[config.mk]
export PLATFORM = asap7
export DESIGN_NAME = serial_parallel
export DESIGN_NICKNAME = d
export VERILOG_FILES = /design/src/rtl/serial_parallel.sv
export SDC_FILE = /design/constraint.sdc
export NUM_CORES = 1
export LEC_CHECK = 0
export ABC_AREA = 1
export BUFFER_PORTS_ARGS = -buffer_cell BUFx2_ASAP7_75t_R
export CAP_MARGIN = 20
export CORE_MARGIN = 0.5
export CORE_UTILIZATION = 62
export CORNER = WC
export CTS_BUF_LIST = BUFx16f_ASAP7_75t_R
export CTS_CLUSTER_SIZE = 20
export DETAILED_ROUTE_END_ITERATION = 6
export GPL_TIMING_DRIVEN = 0
export HOLD_SLACK_MARGIN = 8.0
export PLACE_DENSITY = 0.85
export SYNTH_ARGS = -nofsm -noshare
export SYNTH_HDL_FRONTEND = slang
export SYNTH_SLANG_ARGS = --single-unit
[constraint.sdc]
# times in ps, capacitances in fF
create_clock -name clk_32f -period 700 [get_ports clk_32f]
set_input_delay 140 -clock clk_32f [delete_from_list [all_inputs] [get_ports clk_32f]]
set_output_delay 140 -clock clk_32f [all_outputs]
set_load 2 [all_outputs]
[src/rtl/serial_parallel.sv]
// Serial-to-parallel receiver: locks byte alignment on a run of comma characters,
// then delivers each non-comma byte on Data_out with valid_out.
//
// state       | meaning
// ------------+------------------------------------------------------------
// ST_INACTIVE | hunting for alignment: sliding comma search, then aligned comma run
// ST_ACTIVE   | aligned; payload bytes delivered at every byte boundary
module serial_parallel #(
    parameter logic [7:0] COMMA       = 8'hBC,
    parameter int         ALIGN_COUNT = 4
) (
    input  logic       clk_32f,
    input  logic       reset,
    input  logic       Data_in,
    output logic [7:0] Data_out,
    output logic       valid_out,
    output logic       active
);

    localparam int CW = $clog2(ALIGN_COUNT + 1);

    typedef enum logic {
        ST_INACTIVE = 1'b0,
        ST_ACTIVE   = 1'b1
    } state_t;

    state_t          state_q, state_d;
    logic [7:0]      shift_q;
    logic [2:0]      bit_cnt_q, bit_cnt_d;
    logic [CW-1:0]   comma_cnt_q, comma_cnt_d;
    logic [7:0]      data_d;
    logic            valid_d;
    logic [7:0]      window;
    logic            boundary;
    logic            is_comma;

    assign window   = {shift_q[6:0], Data_in};
    assign boundary = (bit_cnt_q == 3'd7);
    assign is_comma = (window == COMMA);
    assign active   = (state_q == ST_ACTIVE);

    always_ff @(posedge clk_32f or negedge reset) begin
        if (!reset) begin
            state_q     <= ST_INACTIVE;
            shift_q     <= '0;
            bit_cnt_q   <= '0;
            comma_cnt_q <= '0;
            Data_out    <= '0;
            valid_out   <= 1'b0;
        end else begin
            state_q     <= state_d;
            shift_q     <= window;
            bit_cnt_q   <= bit_cnt_d;
            comma_cnt_q <= comma_cnt_d;
            Data_out    <= data_d;
            valid_out   <= valid_d;
        end
    end

    always_comb begin
        state_d     = state_q;
        bit_cnt_d   = bit_cnt_q + 3'd1;
        comma_cnt_d = comma_cnt_q;
        data_d      = Data_out;
        valid_d     = valid_out;

        case (state_q)
            ST_INACTIVE: begin
                if (comma_cnt_q == '0) begin
                    // First comma re-phases the bit counter so the next 8 bits are one byte
                    if (is_comma) begin
                        comma_cnt_d = CW'(1);
                        bit_cnt_d   = '0;
                    end
                end else if (boundary) begin
                    if (is_comma) begin
                        comma_cnt_d = comma_cnt_q + CW'(1);
                        if (comma_cnt_q == CW'(ALIGN_COUNT - 1)) begin
                            state_d = ST_ACTIVE;
                        end
                    end else begin
                        comma_cnt_d = '0;
                    end
                end
            end
            ST_ACTIVE: begin
                // Idle commas are swallowed: Data_out keeps the last payload byte
                if (boundary) begin
                    if (is_comma) begin
                        valid_d = 1'b0;
                    end else begin
                        data_d  = window;
                        valid_d = 1'b1;
                    end
                end
            end
            default: state_d = ST_INACTIVE;
        endcase
    end

endmodule
==> results of run 1 <==
[cells in the mapped netlist (all sizes together)]
| cell type | count |
|---|---|
| AND2 | 6 |
| OA21 | 8 |
| TIEHI | 1 |
| DFFASRHQN | 23 |
| AO21 | 2 |
| AOI21 | 1 |
| INV | 23 |
| BUF | 1 |
| OAI21 | 4 |
| NAND3 | 4 |
| NOR2 | 13 |
| OR2 | 1 |
| NAND2 | 25 |
| NOR3 | 3 |
| AND3 | 2 |
[metrics by stage]
stage	hold slack (ps)	setup slack (ps)	area, um^2
6_report	93.6	327	21.3
4_1_cts	93.6	325	21.3
2_1_floorplan	88.9	341	18.3
3_5_place_dp	93.6	289	20.3
3_3_place_gp	92.4	293	20.3
5_1_grt	96.5	316	21.3
[metal layers]
metal	vias to the layer above	GRT usage, %
M3	43	17.5
M6	0	0
M5	0	2.98
M2	537	16.5
M4	11	1.96
M7	-	0
M1	402	-
[sequential cells by signal, indices dropped and copies added, names as in the netlist]
name and cells:
Data_out 8, shift_q 7, bit_cnt_q 3, comma_cnt_q 3
active 1, valid_out 1
[logic make-up after synthesis]
logic type             count (synthesis)  synth area share, %
AOI/OAI and AO/OA                     15                 9.16
and+or+nand+nor                       54                 32.9
other                                  1                0.252
buffers and inverters                 24                 7.48
DFF                                   23                 50.3
[worst max path at each step]
stage                    startpoint                       to  cells after the start
6_report       shift_q[5]$_DFF_PN0_  Data_out[4]$_DFFE_PN0P_                      6
5_1_grt        shift_q[5]$_DFF_PN0_  Data_out[4]$_DFFE_PN0P_                      6
4_1_cts        shift_q[5]$_DFF_PN0_  Data_out[4]$_DFFE_PN0P_                      6
3_5_place_dp                Data_in  Data_out[6]$_DFFE_PN0P_                      8
3_3_place_gp                Data_in  Data_out[6]$_DFFE_PN0P_                      8
2_1_floorplan               Data_in  Data_out[6]$_DFFE_PN0P_                      7
[report_power, final]
group / internal (mW) / leakage (nW) / switching [mW]
clock: 0.0234 / 21.6 / 0.0104
combinational: 0.00728 / 139 / 0.0114
sequential: 0.0290 / 60.6 / 0.00356
total: 0.0597 / 221 / 0.0254
[final cells by class]
class	count	area, um^2	share of cell area (%)
sequential	23	8.72	40.9
multi-input combinational	69	7.29	34.2
tap	38	1.11	5.20
inverter	23	1.04	4.86
tie	23	1.01	4.72
clock buffer	3	0.962	4.52
timing repair buffer	12	0.875	4.11
buffer	1	0.262	1.23
clock inverter	1	0.0437	0.205
==> impl_metrics.py, run 1 <==
metrics = {
    "logic_synthesis": {
        "synth_largest_area_cell": "DFFASRHQNx1",
        "avgSynthCellArea_um2": 0.148,
        "synth_cells": 117,
        "yosys_warnings": 1,
        "ys_seq_elements": 23,
        "synth_area_leaders": "DFFASRHQNx1 (50%), NAND2x1 (11%), INVx1 (5.3%), OA21x2 (4.7%), NOR2x1 (4.5%)",
        "seq_area_frac_synth_pct": 50.3,
        "synth_cell_types": 20,
        "syn-cell-area_um2": 17.4,
        "synth_top_area_share_pct": 50.3,
    },
    "clock_network": {
        "clk_pin_slew_ps": 15,
        "clock_path_buffers": 2,
        "ctsHoldBuffers": 0,
        "cts_setup_buffers": 0,
        "root_buffer": "BUFx16f",
        "cts_max_level": 1,
        "cts_buffers": 3,
        "cts_tree": "built",
        "clkLatencyLatePin_ps": 50,
        "cts_sinks": 23,
        "cts_resized": 0,
    },
    "setup_path": {
        "rr_worst_depth": 6,
        "slowest_stage": "DFFASRHQNx1",
        "crit_type": "flip-flop to flip-flop",
        "worst-path-buf-inv": 1,
        "path_common_cell": "NOR2x2",
        "worstPathArrival_ps": 392,
        "critPathMaxFanout": 10,
        "cp-end-kind": "flip-flop",
        "required_ps": 719,
        "start_kind": "flip-flop",
        "regToRegSetupSlack_ps": 327,
        "cp_top_family": "simple AND/OR/NAND/NOR gates",
        "r2r_start": "shift_q[5]$_DFF_PN0_",
        "regToRegEndpoint": "Data_out[4]$_DFFE_PN0P_",
        "slowest_delay_ps": 122,
        "crit_chain": "AND2x4 > NAND2x2 > NOR2x2 > NOR2x2 > BUFx12f > OA21x2",
    },
    "cells_and_area": {
        "drive_above_1_share_pct": 26.5,
        "diodes": 0,
        "final_cells": 193,
        "fillCellCount": 116,
        "fin_nets": 159,
        "final_cell_mix": "DFFASRHQNx1 (23), TIEHIx1 (23), INVx1 (22), NAND2x1 (22), BUFx2 (12)",
        "syn2layout_area_growth_pct": 22.8,
        "fin_util_pct": 79.3,
    },
    "routing": {
        "wl_per_cell_um": 1.24,
        "vias": 993,
        "wl_m2_um": 85,
        "ant_nets": 0,
        "totalWireLength_um": 240,
        "drt_first_pass_iters": 3,
        "drtIter0Drc": 40,
        "wl_m4_um": 13,
        "via_per_inst": 5.15,
        "drc": 0,
        "wl_m3_um": 133,
        "top_layer": "M5",
    },
    "timing": {
        "rsz0062_at_grt": "no",
        "finalHoldViolations": 0,
        "layout_min_cycle_time_ps": 373,
        "tns_ps": 0,
        "setup_violations": 0,
        "relSlewSlack_pct": 53.2,
        "slew_viol_final": 0,
        "fmax_mhz": 2680,
        "worst_pin_slew_ps": 150,
        "final.setup_skew_ps": 2.09,
        "finalCritPeriodShare_pct": 53.3,
    },
    "worst_hold_path": {
        "holdPathEnd": "comma_cnt_q[2]$_DFFE_PN0P_",
        "hold_class": "flip-flop to flip-flop",
        "hold_start": "comma_cnt_q[2]$_DFFE_PN0P_",
        "hold_depth": 1,
    },
    "global_route": {
        "grt_usage_pct": 7.99,
        "grt_pass1_vias": 1027,
        "grt_pass1_wl_um": 410,
        "gr-total-overflow": 0,
        "grt_max_degree": 24,
    },
    "placed_design": {
        "dpl.cell_count": 189,
        "gp_congestion": 0.490,
        "dp_hpwl_um": 190,
        "io_buffers": 12,
    },
    "die": {
        "die_w_um": 6.29,
        "die_y_um": 6.29,
        "num_rows": 19,
        "die_area_um2": 39.6,
        "start_util_pct": 64.6,
        "io_pins": 13,
        "core_area_um2": 26.9,
    },
    "outcome": {
        "status": "finished, final reports clean",
    },
    "power": {
        "powerDensity_mw_per_mm2": 4000,
        "irDropWorstVdd_uv": 3490,
        "p_leak_nw": 221,
        "total_power_uw": 85.2,
    },
    "run": {
        "drv_cap": 0,
    },
}
Note: power is estimated with default switching activity, not from simulation.
==> run 2: changes to the inputs <==
CORE_UTILIZATION = 58   (was 62)
PLACE_DENSITY = 0.8   (was 0.85)
clock period = 370 ps   (was 700 ps; I/O delays follow)
==> run 2 against run 1 <==
Net effect:
- die area increased by 5.8%
- largest power group unchanged
- global-route usage about the same
- clock power increased by 91%
- cell count increased by 5.7%
==> impl_metrics.py, run 2 (synthesized netlist as in run 1, its figures left out) <==
metrics = {
    "die": {
        "num_rows": 20,
        "die_area_um2": 41.8,
        "io_pins": 13,
        "core_area_um2": 29.2,
        "start_util_pct": 59.5,
        "die_y_um": 6.47,
        "die_w_um": 6.47,
    },
    "timing": {
        "final.setup_skew_ps": 2.44,
        "layout_min_cycle_time_ps": 364,
        "worst_pin_slew_ps": 150,
        "finalCritPeriodShare_pct": 98.5,
        "fmax_mhz": 2740,
        "rsz0062_at_grt": "yes",
        "finalHoldViolations": 0,
        "setup_violations": 0,
        "setup_slack_ps": 5.66,
        "tns_ps": 0,
        "holdWs_ps": 35.1,
        "slew_viol_final": 0,
        "relSlewSlack_pct": 53.1,
    },
    "cells_and_area": {
        "drive_above_1_share_pct": 31.1,
        "fin_nets": 168,
        "syn2layout_area_growth_pct": 27.1,
        "largest_reg_flops": 8,
        "design_area_um2": 22.0,
        "fillCellCount": 147,
        "final_cell_mix": "DFFASRHQNx1 (23), TIEHIx1 (23), NAND2x1 (22), INVx1 (21), BUFx2 (20)",
        "max_flop_register": "Data_out",
        "final_cells": 204,
        "reg_top3": "Data_out (8), shift_q (7)",
        "diodes": 0,
    },
    "power": {
        "p_leak_nw": 230,
        "powerDensity_mw_per_mm2": 7540,
        "irDropWorstVdd_uv": 5280,
    },
    "routing": {
        "drc": 0,
        "drtIter0Drc": 17,
        "vias": 1067,
        "wl_m4_um": 19,
        "via_per_inst": 5.23,
        "totalWireLength_um": 249,
        "wl_per_cell_um": 1.22,
        "ant_nets": 0,
        "wl_m3_um": 130,
        "wl_m2_um": 91,
        "drt_first_pass_iters": 2,
    },
    "outcome": {
        "status": "finished, final reports clean",
    },
    "worst_hold_path": {
        "hold_class": "input port to flip-flop",
    },
    "placed_design": {
        "io_buffers": 12,
        "dp_hpwl_um": 181,
        "dpl_cell_area_um2": 20.4,
        "gp_congestion": 0.480,
        "pre_cts_ws_ps": -3.14,
        "dpl.cell_count": 191,
    },
    "clock_network": {
        "clock_path_buffers": 2,
        "cts_resized": 0,
        "ctsHoldBuffers": 0,
        "clkLatencyLatePin_ps": 51,
        "cts_tree": "built",
        "root_buffer": "BUFx16f",
        "cts_sinks": 23,
        "cts_buffers": 3,
        "cts_max_level": 1,
        "clk_pin_slew_ps": 15,
    },
    "global_route": {
        "gr-total-overflow": 0,
        "grt_pass1_vias": 1056,
        "grt_usage_pct": 8.02,
        "grt_max_degree": 24,
        "grt_pass1_wl_um": 425,
    },
    "run": {
        "drv_cap": 0,
    },
    "setup_path": {
        "worstPathArrival_ps": 383,
        "start_kind": "flip-flop",
        "crit_type": "flip-flop to flip-flop",
        "required_ps": 389,
        "critPathMaxFanout": 10,
        "cp-end-kind": "flip-flop",
    },
}
run 2: final timing paths:
| check | startpoint | end | slack, ps | cells after the start |
|---|---|---|---|---|
| hold / removal | Data_in | shift_q[0]$_DFF_PN0_ | 35 | 1 |
| setup reg to reg | bit_cnt_q[0]$_DFF_PN0_ | Data_out[6]$_DFFE_PN0P_ | 6 | 6 |
| min in group asynchronous | reset | Data_out[7]$_DFFE_PN0P_ | 51 | 1 |
| hold reg to reg | comma_cnt_q[2]$_DFFE_PN0P_ | comma_cnt_q[2]$_DFFE_PN0P_ | 94 | 1 |
| setup / recovery | bit_cnt_q[0]$_DFF_PN0_ | Data_out[6]$_DFFE_PN0P_ | 6 | 6 |
| max in group asynchronous | reset | comma_cnt_q[1]$_DFFE_PN0P_ | 290 | 1 |
run 2: worst max-delay path, cell delays in order, from the launching register on:
cell	delay, ps
DFFASRHQNx1	106
NOR3x1	57
NAND2x2	35
NOR2x2	44
BUFx12f	41
NAND2x1	15
OA21x2	33
run 2: report_power, final:
part | internal (mW) | switching, mW
combinational | 0.0172 | 0.0232
clock | 0.0444 | 0.0203
sequential | 0.0548 | 0.00599
run 2: layout make-up:
class / instances / area [um^2] / share of cell area, %
Clock inverter: 1 / 0.0583 / 0.265
Tap cell: 40 / 1.17 / 5.29
Buffer: 1 / 0.262 / 1.19
Timing Repair Buffer: 21 / 1.55 / 7.01
Sequential cell: 23 / 8.72 / 39.6
Clock buffer: 3 / 0.962 / 4.37
Multi-Input combinational cell: 69 / 7.29 / 33.1
Tie cell: 23 / 1.01 / 4.56
Inverter: 23 / 1.04 / 4.70
run 2: per-stage QoR:
step | utilization, % | power (mW)
after detailed placement | 69.8 | 0.0972
final | 75.6 | 0.166
after CTS | 73.8 | 0.163
after global placement | 69.8 | 0.0965
after global routing | 75.6 | 0.171
after floorplan | - | 0.0928
run 2: per-layer routing:
metal	part of all wire, %	GRT usage (%)	up-vias
M7	0	0	-
M6	0	0	0
M5	2.4	3.09	0
M4	7.6	2.01	11
M3	52	16.8	48
M2	37	17.7	588
M1	-	-	420
run 2: timing repair:
action                     CTS  global route
setup endpoints to repair    8            12
setup buffers                2             7
pin swaps                    0             1
==> run 3: changes to the inputs <==
ABC_AREA = unset   (was 1)
CORE_UTILIZATION = 56   (was 58)
PLACE_DENSITY = 0.79   (was 0.8)
==> run 3 against run 2 <==
Net effect:
- the flow now finishes with violations (negative setup slack)
- cell count fell by 19%
- highest routed layer unchanged
- die area shrank 12%
- global-route usage rose by 0.71 points
- sequential share of layout area up 7.7 points
- clock skew is 0.084 ps lower
- synthesized cell count decreased by 23%
- hold slack got worse by 4.3 ps
- area after synthesis shrank 17%
- non-clock buffer count decreased by 8
==> impl_metrics.py, run 3 <==
metrics = {
    "logic_synthesis": {
        "ys_seq_elements": 23,
        "synth_comb_area_leader": "simple AND/OR/NAND/NOR gates",
        "synth_fa_ha_area_share_pct": 0,
        "synth_largest_area_cell": "DFFASRHQNx1",
        "synth_common_cells": "DFFASRHQNx1 (23), INVx1 (18), OA21x2 (8), OR3x1 (6), OR2x2 (5)",
        "synth_top_area_share_pct": 60.7,
        "syn-cell-area_um2": 14.4,
        "synth-compound-area-share_pct": 13.8,
        "seq_area_frac_synth_pct": 60.7,
        "synth_cell_types": 23,
        "avgSynthCellArea_um2": 0.160,
        "synth-main-ff-cell": "DFFASRHQNx1",
        "synth_area_leaders": "DFFASRHQNx1 (61%), OA21x2 (5.7%), INVx1 (5.5%), OR3x1 (3.7%), OR2x2 (3.0%)",
        "synthArstFlopShare_pct": 100,
        "synth.most_common_cell": "DFFASRHQNx1",
        "yosys.area_share.simple_pct": 17.7,
        "yosys_warnings": 1,
        "synth_cells": 90,
        "synth-xor-area-share_pct": 1.12,
    },
    "setup_path": {
        "required_ps": 390,
        "cp-end-kind": "flip-flop",
        "crit_type": "flip-flop to flip-flop",
        "worstPathArrival_ps": 394,
        "critPathMaxFanout": 8,
        "crit_chain": "OR4x1 > NOR3x1 > AO21x1 > OA211x2 > BUFx2",
        "start_kind": "flip-flop",
        "slowest_delay_ps": 93,
        "slowest_stage": "DFFASRHQNx1",
    },
    "power": {
        "irDropWorstVdd_uv": 4260,
        "power_frac_seq_pct": 37.8,
        "switching_share_pct": 26.1,
        "p_clk_share_pct": 45.1,
        "p_leak_nw": 182,
        "p_switching_uw": 37.5,
        "intPower_uw": 106,
        "powerDensity_mw_per_mm2": 7790,
        "comb_power_share_pct": 17.1,
        "total_power_uw": 144,
    },
    "cells_and_area": {
        "drive_above_1_share_pct": 32.6,
        "syn2layout_area_growth_pct": 28.5,
        "final_cells": 165,
        "fin_nets": 133,
        "reg_top3": "Data_out (8), shift_q (7)",
        "design_area_um2": 18.5,
        "diodes": 0,
        "final_cell_mix": "DFFASRHQNx1 (23), TIEHIx1 (23), INVx1 (18), BUFx2 (14), OA21x2 (8)",
        "max_flop_register": "Data_out",
        "fillCellCount": 113,
        "largest_reg_flops": 8,
    },
    "placed_design": {
        "dp_hpwl_um": 158,
        "pre_cts_ws_ps": -25.0,
        "dpl.cell_count": 160,
        "io_buffers": 12,
        "gp_congestion": 0.544,
        "dpl_cell_area_um2": 17.2,
    },
    "global_route": {
        "gr-total-overflow": 0,
        "grt_pass1_vias": 898,
        "grt_pass1_wl_um": 385,
        "grt_usage_pct": 8.74,
        "grt_max_degree": 24,
    },
    "die": {
        "core_area_um2": 24.4,
        "io_pins": 13,
        "die_area_um2": 36.8,
        "die_y_um": 6.06,
        "die_w_um": 6.06,
        "num_rows": 18,
        "start_util_pct": 58.8,
    },
    "routing": {
        "wl_per_cell_um": 1.38,
        "ant_nets": 0,
        "wl_m3_um": 121,
        "top_layer": "M5",
        "via_per_inst": 5.63,
        "drtIter0Drc": 12,
        "drt_first_pass_iters": 2,
        "drc": 0,
        "wl_m2_um": 78,
        "totalWireLength_um": 228,
        "wl_m4_um": 20,
        "vias": 929,
    },
    "timing": {
        "rsz0062_at_grt": "yes",
        "setup_violations": 1,
        "slew_viol_final": 0,
        "final.setup_skew_ps": 2.36,
        "finalHoldViolations": 0,
        "relSlewSlack_pct": 54.2,
        "fmax_mhz": 2670,
        "setup_slack_ps": -4.18,
        "holdWs_ps": 30.8,
        "layout_min_cycle_time_ps": 374,
        "finalCritPeriodShare_pct": 101,
        "worst_pin_slew_ps": 147,
    },
    "clock_network": {
        "cts_sinks": 23,
        "clkLatencyLatePin_ps": 50,
        "root_buffer": "BUFx16f",
        "clock_path_buffers": 2,
        "cts_buffers": 3,
        "cts_tree": "built",
        "clk_pin_slew_ps": 15,
        "cts_max_level": 1,
    },
    "outcome": {
        "violations": "negative setup slack",
        "status": "complete, but fails checks",
    },
    "worst_hold_path": {
        "hold_class": "input port to flip-flop",
    },
    "run": {
        "drv_cap": 0,
    },
}
## run 3: cells by family after synthesis
kind of cell              count (synthesis)
DFF                                      23
and+or+nand+nor                          26
xor gates and xnor gates                  1
AOI/OAI and AO/OA                        19
other                                     1
buffers and inverters                    20
## run 3: area by class of cell
type	instances	area, um^2	area share, %
plain buffers	1	0.0729	0.395
clock buffers	3	0.962	5.21
clock inverters	1	0.0583	0.316
inverters	19	0.846	4.58
multi-input cells	46	4.80	26.0
flip-flops and latches	23	8.72	47.2
well taps	36	1.05	5.69
tie cells	23	1.01	5.45
repair buffers	13	0.948	5.13
## run 3: final timing paths
check,start,end,slack (ps),cells past startpoint
worst min-delay path,Data_in,shift_q[0]$_DFF_PN0_,31,1
max in group asynchronous,reset,bit_cnt_q[1]$_DFF_PN0_,290,1
min in group asynchronous,reset,comma_cnt_q[1]$_DFFE_PN0P_,47,1
worst max-delay path,shift_q[2]$_DFF_PN0_,comma_cnt_q[0]$_DFFE_PN0P_,-4,5
worst max register to register,shift_q[2]$_DFF_PN0_,comma_cnt_q[0]$_DFFE_PN0P_,-4,5
worst min register to register,shift_q[4]$_DFF_PN0_,shift_q[5]$_DFF_PN0_,80,1
## run 3: worst max-delay path, delay by kind of cell (launching register included)
family          cells  cell delay [ps]
simple gates        2              135
flops               1               93
compound gates      2               88
buf+inv             1               27
## run 3: metal layers
layer,vias to the layer above,GRT usage (%)
M1,345,-
M2,516,19.3
M3,56,18.7
M4,12,2.04
M5,0,3.08
M6,0,0
M7,-,0
## run 3: power groups by stage
stage	clock network, mW	registers (mW)	logic (mW)
finish	0.0648	0.0544	0.0246
global route	0.0674	0.0548	0.0257
CTS	0.0650	0.0543	0.0243
detailed placement	0	0.0550	0.0235
global placement	0	0.0547	0.0230
floorplan	0	0.0542	0.0201
## run 3: what timing repair did
action,CTS,global route
hold buffers,0,0
setup buffers,0,1
gates resized for setup,2,0
cloned,0,0
hold endpoints to repair,0,0
setup endpoints to repair,9,4
pin swaps,0,1
## run 3: stage by stage
step | util (%) | TNS [ps]
after detailed placement | 70.7 | -207
final | 75.6 | -4.18
after global routing | 75.6 | -20.2
after floorplan | - | 0
after global placement | 70.7 | -197
after CTS | 75.3 | -2.96
